[src/rtl/lsu_bus_adapter.sv]
// lsu_bus_adapter: turns one core load/store into a req/gnt/rvalid bus transaction, stalling the core until done
module lsu_bus_adapter #(
  parameter int unsigned TIMEOUT_CYCLES = 255
) (
  input  logic        clk,
  input  logic        rst_n,
  input  logic        req_valid,
  input  logic        req_write,
  input  logic [1:0]  req_size,
  input  logic        req_zero_extend,
  input  logic [31:0] req_addr,
  input  logic [31:0] req_wdata,
  output logic        stall,
  output logic        done,
  output logic [31:0] load_data,
  output logic        fault,
  output logic        bus_req,
  output logic        bus_we,
  output logic [31:0] bus_addr,
  output logic [3:0]  bus_be,
  output logic [31:0] bus_wdata,
  input  logic        bus_gnt,
  input  logic        bus_rvalid,
  input  logic [31:0] bus_rdata
);
  typedef enum logic [1:0] {IDLE, REQ, WAIT_R, DONE} state_t;
  state_t state, state_n;
  logic        we_q, zext_q, fault_q;
  logic [1:0]  size_q;
  logic [31:0] addr_q, wdata_q, data_q;
  logic [15:0] cnt;
  logic        bad, timeout;
  logic [31:0] rsh, ext, wdata_rep;
  logic [3:0]  be;
  assign bad = (req_size == 2'b10) || (req_size == 2'b01 && req_addr[0]) ||
               (req_size == 2'b11 && req_addr[1:0] != 2'b00);
  // cnt counts completed REQ/WAIT_R cycles, so this fires on the TIMEOUT_CYCLES-th one
  assign timeout = (TIMEOUT_CYCLES != 0) && (cnt >= 16'(TIMEOUT_CYCLES - 1));
  always_ff @(posedge clk or negedge rst_n)
    if (!rst_n) state <= IDLE;
    else state <= state_n;
  always_comb begin
    state_n = state;
    case (state)
      IDLE:   state_n = req_valid ? (bad ? DONE : REQ) : IDLE;
      REQ:    state_n = bus_gnt ? (we_q ? DONE : WAIT_R) : (timeout ? DONE : REQ);
      WAIT_R: state_n = (bus_rvalid || timeout) ? DONE : WAIT_R;
      DONE:   state_n = IDLE;
    endcase
  end
  always_ff @(posedge clk or negedge rst_n)
    if (!rst_n) begin
      we_q    <= 1'b0;
      zext_q  <= 1'b0;
      fault_q <= 1'b0;
      size_q  <= 2'b00;
      addr_q  <= '0;
      wdata_q <= '0;
      data_q  <= '0;
      cnt     <= '0;
    end else if (state == IDLE && req_valid) begin
      we_q    <= req_write;
      zext_q  <= req_zero_extend;
      size_q  <= req_size;
      addr_q  <= req_addr;
      wdata_q <= req_wdata;
      fault_q <= bad;
      data_q  <= '0;
      cnt     <= '0;
    end else if (state == REQ || state == WAIT_R) begin
      cnt <= cnt + 16'd1;
      if (state == WAIT_R && bus_rvalid) data_q <= ext;
      else if (timeout && !(state == REQ && bus_gnt)) begin
        fault_q <= 1'b1;
        data_q  <= '0;
      end
    end
  assign rsh = bus_rdata >> {addr_q[1:0], 3'b000};
  assign ext = size_q == 2'b11 ? bus_rdata :
               size_q == 2'b01 ? {zext_q ? 16'h0 : {16{rsh[15]}}, rsh[15:0]} :
                                 {zext_q ? 24'h0 : {24{rsh[7]}}, rsh[7:0]};
  assign be = size_q == 2'b11 ? 4'hf : (size_q == 2'b01 ? 4'b0011 : 4'b0001) << addr_q[1:0];
  assign wdata_rep = size_q == 2'b11 ? wdata_q :
                     size_q == 2'b01 ? {2{wdata_q[15:0]}} : {4{wdata_q[7:0]}};
  assign bus_req   = state == REQ;
  assign bus_we    = bus_req && we_q;
  assign bus_addr  = bus_req ? {addr_q[31:2], 2'b00} : '0;
  assign bus_be    = bus_req ? be : '0;
  assign bus_wdata = bus_req ? wdata_rep : '0;
  assign stall     = req_valid && state != DONE;
  assign done      = state == DONE;
  assign load_data = done ? data_q : '0;
  assign fault     = done && fault_q;
endmodule

[config.mk]
export PLATFORM = asap7
export DESIGN_NAME = lsu_bus_adapter
export DESIGN_NICKNAME = d
export VERILOG_FILES = /design/src/rtl/lsu_bus_adapter.sv
export SDC_FILE = /design/constraint.sdc
export NUM_CORES = 1
export LEC_CHECK = 0
export BUFFER_PORTS_ARGS = -buffer_cell BUFx4_ASAP7_75t_R
export CAP_MARGIN = 5
export CORE_UTILIZATION = 45
export CORNER = WC
export CTS_BUF_LIST = BUFx4_ASAP7_75t_R
export DETAILED_ROUTE_END_ITERATION = 10
export PLACE_DENSITY_LB_ADDON = 0.12
export SYNTH_ARGS = -nofsm -noshare
export SYNTH_HDL_FRONTEND = slang
export SYNTH_SLANG_ARGS = --single-unit
[constraint.sdc]
# times in ps, capacitances in fF
create_clock -name clk -period 810 [get_ports clk]
set_input_delay 162 -clock clk [delete_from_list [all_inputs] [get_ports clk]]
set_output_delay 162 -clock clk [all_outputs]
set_load 5 [all_outputs]
==> results of run 1 <==
==> sequential cells by signal, indices dropped and copies added, names as in the netlist <==
| name | cells |
|---|---|
| fault_q | 1 |
| addr_q | 32 |
| data_q | 32 |
| wdata_q | 32 |
| zext_q | 1 |
| we_q | 1 |
| cnt | 16 |
| size_q | 2 |
| state | 2 |
==> through the flow <==
stage | area [um^2] | hold slack, ps | setup WS [ps] | utilization
finish | 127.6 | 74.35 | 78.96 | 0.5913
global route | 127.6 | 70.52 | 45.99 | 0.5913
CTS | 127.6 | 78.80 | 93.51 | 0.5913
detailed placement | 124.7 | 102.8 | 217.0 | 0.5779
global placement | 124.7 | 101.9 | 218.4 | 0.5779
floorplan | 104.1 | 97.08 | 288.2 | -
==> routing by layer <==
layer / track usage / part of all wire / vias up
M1: - / - / 2885
M2: 0.2215 / 0.37 / 4129
M3: 0.1826 / 0.45 / 492
M4: 0.05569 / 0.13 / 130
M5: 0.03615 / 0.050 / 2
M6: 0 / 0 / 0
M7: 0 / 0 / -
==> how the worst min path moves through the flow <==
stage	from	to	slack, ps	cells after the start
3_3_place_gp	wdata_q[19]$_DFFE_PN0P_	wdata_q[19]$_DFFE_PN0P_	102	2
3_5_place_dp	wdata_q[16]$_DFFE_PN0P_	wdata_q[16]$_DFFE_PN0P_	103	2
5_1_grt	rst_n	addr_q[14]$_DFFE_PN0P_	71	1
4_1_cts	rst_n	addr_q[14]$_DFFE_PN0P_	79	1
2_1_floorplan	cnt[0]$_DFFE_PN0P_	cnt[0]$_DFFE_PN0P_	97	1
6_report	rst_n	addr_q[14]$_DFFE_PN0P_	74	1
==> area by class of cell <==
type	instances	area (um^2)	area share
Multi-Input combinational cell	473	46.12	0.3615
Sequential cell	119	45.11	0.3536
Timing Repair Buffer	216	21.94	0.1720
Tie cell	121	5.293	0.04149
Tap cell	108	3.149	0.02469
Inverter	70	3.062	0.02400
Clock buffer	18	1.837	0.01440
Clock inverter	14	1.050	0.008230
==> synthesized netlist by cell type, types with 3 or more instances <==
cell         instances
AND3x1              16
AO221x1             24
OA21x2              18
AOI21x1              3
OAI21x1              3
AO22x1              33
NAND2x1             12
INVx1               70
OR2x2               11
AO21x1             105
NOR2x1             150
DFFASRHQNx1        119
OR3x1               15
OR4x2                5
OA211x2             15
XOR2x2               3
OR4x1                3
AND2x2              44
BUFx2               58
OR5x1                3
==> kinds of logic (layout without fill, tap and decap cells) <==
logic type | count (synthesis) | after routing
compound gates | 206 | 206
xor+xnor | 5 | 5
buf+inv | 130 | 318
flops | 119 | 119
other cells | 2 | 121
simple gates | 262 | 262
==> critical path: cells and delay by family, from the launching register on <==
family	cells	cell delay [ps]
DFF	1	134
buffers and inverters	3	203
and+or+nand+nor	2	81
==> power groups by stage <==
stage / Clock (mW) / Sequential [mW] / Combinational (mW)
6_report: 0.0912 / 0.262 / 0.418
5_1_grt: 0.0965 / 0.266 / 0.438
4_1_cts: 0.0922 / 0.262 / 0.419
3_5_place_dp: 0 / 0.265 / 0.418
3_3_place_gp: 0 / 0.265 / 0.416
2_1_floorplan: 0 / 0.253 / 0.344
==> results.json, run 1 <==
{
  "outcome": "complete, no violations",
  "cts_tree": "built",
  "dr.pass1.iters": 4,
  "cpPeakStageDelay_ps": 134,
  "cp_slowest_cell": "DFFASRHQNx1",
  "ant_nets": 0,
  "worstSetupStartpointType": "flop",
  "layout.cells.non_filler": 1139,
  "drcViolationCount": 0,
  "track_usage": 0.09991,
  "clkSlewWorstSetupHoldPaths_ps": 35,
  "worst_ep_arrival_time_ps": 569,
  "postCtsSetupBuffers": 0,
  "die_y_um": 16.82,
  "nNetsFinal": 1123,
  "final_common_cell": "BUFx4",
  "rsz0062_at_grt": "no",
  "area_delta_synth_final_pct": 28.98,
  "cp.required_ps": 648,
  "grt.overflow.total": 0,
  "p_leak_nw": 1458,
  "ios": 210,
  "first_iter_violations": 189,
  "routed_wl_um": 2336,
  "place_hpwl_um": 1713,
  "drv_cap": 0,
  "initial_core_util": 0.4584,
  "design.core.area_um2": 215.7,
  "dieArea_um2": 283.0,
  "fin_setup_tns_ps": 0,
  "worstPathCellList": "INVx1 > NAND2x1 > BUFx5 > NOR2x1 > BUFx4",
  "fill_cells": 1267,
  "netlist.area_leader.share": 0.4561,
  "netlist_top_cells_area": "DFFASRHQNx1 46%, NOR2x1 13%, AO21x1 9.3%, AO22x1 4.4%, BUFx2 4.3%",
  "vias": 7638,
  "hp-class": "primary input to asynchronous set/reset pin",
  "critPathCaptureType": "primary output",
  "synth_seq_area_share": 0.4561,
  "cts_hold_buf": 0,
  "grt_pass1_wl_um": 3601,
  "power_density_nw_per_um2": 6044,
  "synth-main-ff-cell": "DFFASRHQNx1",
  "crit-reg2reg-launch": "state[0]$_DFF_PN0_",
  "power.share.clock": 0.118,
  "synth_comb_area_leader": "simple AND/OR/NAND/NOR gates",
  "wl_per_cell_um": 2.051,
  "dp_cells": 1107,
  "synth_fa_ha_area_frac": 0,
  "dieWidth_um": 16.82,
  "startpoint": "state[0]$_DFF_PN0_",
  "yosys.area.top_type": "DFFASRHQNx1",
  "slew_violations": 0,
  "fin_crit_sh": 0.9025,
  "antenna_cells": 0,
  "r2r_setup_slack_ps": 244,
  "h-tree-depth": 4,
  "synthXorXnorAreaFrac": 0.008256,
  "synth_seq_cells": 119,
  "path_max_fanout": 58,
  "grt_pass1_vias": 7011,
  "yosysWarnings": 1,
  "worst-r2r-cell-count": 5,
  "viasPerCell": 6.706,
  "drive_gt1_frac": 0.3375,
  "slew_headroom": 0.2348,
  "crit_type": "flop to primary output",
  "fin_skew_ps": 8.032,
  "mostFrequentLayoutCells": "224 x BUFx4, 150 x NOR2x1, 119 x DFFASRHQNx1, 119 x TIEHIx1, 105 x AO21x1",
  "num_rows": 54,
  "drt-m2-wl_um": 854,
  "ir_drop_v": 0.001573,
  "wl_m4_um": 308,
  "switching_share": 0.4219,
  "synth_area_per_cell_um2": 0.1366,
  "synthArstFlopShare": 1.000,
  "synth_simple_gate_area_share": 0.2351,
  "clk_latency_ps": 109,
  "hold_viol": 0,
  "seqPwrFrac": 0.340,
  "p_int_mw": 0.4443,
  "syn_area_um2": 98.90,
  "max_freq_ghz": 1.368,
  "endpoint": "bus_wdata[24]",
  "p_sw_mw": 0.3253,
  "dr_wl_m3_um": 1055,
  "cts_max_path_buffers": 2,
  "synth_compound_area_frac": 0.2229,
  "gp_congestion": 0.5842,
  "tightest_slew_ps": 244.9,
  "min_period_ps": 731.0,
  "port-buffer-count": 207,
  "setup_violations": 0,
  "synth.distinct_cells": 31,
  "ctsResizeCount": 0,
  "cts_buffers": 17,
  "r2r_end": "data_q[12]$_DFFE_PN0P_",
  "power_mw": 0.7710,
  "grt_max_degree": 76,
  "power_frac_comb": 0.542,
  "netlist_instances": 724,
  "cts-root-buf": "BUFx4",
  "cts_num_sinks": 119
}
Power figures use the tool's default switching activity.
==> run 2, diff against run 1 <==
CTS_BUF_LIST = BUFx2_ASAP7_75t_R   (was BUFx4_ASAP7_75t_R)
TNS_END_PERCENT = 100   (was unset)
==> results.json, run 2 (synthesis results as in run 1) <==
{
  "p_sw_mw": 0.3254,
  "tightest_slew_ps": 248.9,
  "worst_ep_arrival_time_ps": 593,
  "drt-m2-wl_um": 877,
  "cp_slowest_cell": "DFFASRHQNx1",
  "h-tree-depth": 4,
  "pre_cts_slack_ps": 217.0,
  "cts_num_sinks": 119,
  "ant_nets": 0,
  "drive_gt1_frac": 0.3375,
  "power_frac_comb": 0.552,
  "power_mw": 0.7572,
  "die_y_um": 16.82,
  "setup_violations": 0,
  "viasPerCell": 6.656,
  "vias": 7581,
  "grt_pass1_vias": 7027,
  "rsz0062_at_grt": "no",
  "place_hpwl_um": 1713,
  "num_rows": 54,
  "design.core.area_um2": 215.7,
  "slew_violations": 0,
  "port-buffer-count": 207,
  "postCtsSetupBuffers": 0,
  "dr.pass1.iters": 4,
  "wl_per_cell_um": 2.046,
  "ios": 210,
  "cts-root-buf": "BUFx2",
  "area_delta_synth_final_pct": 28.45,
  "wl_m4_um": 295,
  "ir_drop_v": 0.001673,
  "critPathCaptureType": "primary output",
  "multi_input_area_um2": 46.12,
  "cts_tree": "built",
  "cp.required_ps": 648,
  "fill_cells": 1258,
  "final_common_cell": "BUFx4",
  "cts_buffers": 17,
  "fin_setup_tns_ps": 0,
  "fin_ws_ps": 55.35,
  "drv_cap": 0,
  "hold_viol": 0,
  "antenna_cells": 0,
  "cpPeakStageDelay_ps": 140,
  "worstSetupStartpointType": "flop",
  "seqPwrFrac": 0.345,
  "largestRegisters": "addr_q: 32 flops, data_q: 32 flops, wdata_q: 32 flops",
  "fin_crit_sh": 0.9317,
  "power.share.clock": 0.103,
  "path_max_fanout": 58,
  "seq_area_um2": 45.11,
  "routed_wl_um": 2330,
  "hp-class": "primary input to asynchronous set/reset pin",
  "fin_skew_ps": 11.64,
  "min_period_ps": 754.6,
  "worstPathCellList": "INVx1 > NAND2x1 > BUFx5 > NOR2x1 > BUFx4",
  "crit_type": "flop to primary output",
  "outcome": "complete, no violations",
  "ctsResizeCount": 0,
  "p_leak_nw": 1445,
  "grt.overflow.total": 0,
  "nNetsFinal": 1123,
  "final_cell_area_um2": 127.0,
  "slew_headroom": 0.2223,
  "grt_max_degree": 76,
  "drcViolationCount": 0,
  "mostFrequentLayoutCells": "206 x BUFx4, 150 x NOR2x1, 119 x DFFASRHQNx1, 119 x TIEHIx1, 105 x AO21x1",
  "dr_wl_m3_um": 1044,
  "cts_hold_buf": 0,
  "cp_top_family": "buffers and inverters",
  "max_freq_ghz": 1.325,
  "cts_max_path_buffers": 2,
  "dieArea_um2": 283.0,
  "track_usage": 0.09969,
  "p_int_mw": 0.4304,
  "fin_hold_ws_ps": 48.66,
  "gp_congestion": 0.5842,
  "clkSlewWorstSetupHoldPaths_ps": 56,
  "power_density_nw_per_um2": 5961,
  "post_dp_cell_area_um2": 124.7,
  "clk_latency_ps": 126,
  "dieWidth_um": 16.82,
  "grt_pass1_wl_um": 3599,
  "crit_buf_inv": 3,
  "initial_core_util": 0.4584,
  "first_iter_violations": 200,
  "switching_share": 0.4297
}
run 2: cell types whose count changed in the layout (fill, tap and decap cells not counted):
cell   before  now
BUFx2       5   23
BUFx4     224  206
run 2: worst paths after layout:
path | cells after the start | startpoint | slack (ps) | endpoint
setup / recovery | 5 | state[0]$_DFF_PN0_ | 55 | bus_wdata[31]
hold / removal | 1 | rst_n | 49 | addr_q[14]$_DFFE_PN0P_
setup reg to reg | 5 | state[0]$_DFF_PN0_ | 239 | data_q[17]$_DFFE_PN0P_
hold reg to reg | 2 | wdata_q[23]$_DFFE_PN0P_ | 102 | wdata_q[23]$_DFFE_PN0P_
max in group asynchronous | 2 | rst_n | 525 | data_q[30]$_DFFE_PN0P_
min in group clk | 2 | req_addr[13] | 67 | addr_q[13]$_DFFE_PN0P_
run 2: area by class of cell:
cell class                 count  area share
multi-input combinational    473      0.3630
sequential                   119      0.3551
timing repair buffer         216      0.1727
tie                          121     0.04166
tap                          108     0.02479
inverter                      70     0.02410
clock buffer                  18     0.01033
clock inverter                14    0.008263
run 2: through the flow:
step / std cells / util
2_1_floorplan: 843 / -
5_1_grt: 1139 / 0.5889
4_1_cts: 1139 / 0.5889
3_5_place_dp: 1107 / 0.5779
3_3_place_gp: 1107 / 0.5779
6_report: 1139 / 0.5889
run 2: layer usage:
metal	vias up	part of all wire	track usage
M1	2885	-	-
M2	4091	0.38	0.2228
M3	477	0.45	0.1817
M4	126	0.13	0.05513
M5	2	0.048	0.03515
M6	0	0	0
M7	-	0	0
run 2: power groups by stage:
stage / clock (mW) / combinational, mW / sequential [mW]
after floorplan: 0 / 0.344 / 0.253
after global placement: 0 / 0.416 / 0.265
after detailed placement: 0 / 0.418 / 0.265
after CTS: 0.0786 / 0.419 / 0.262
after global routing: 0.0832 / 0.438 / 0.265
final: 0.0780 / 0.418 / 0.261
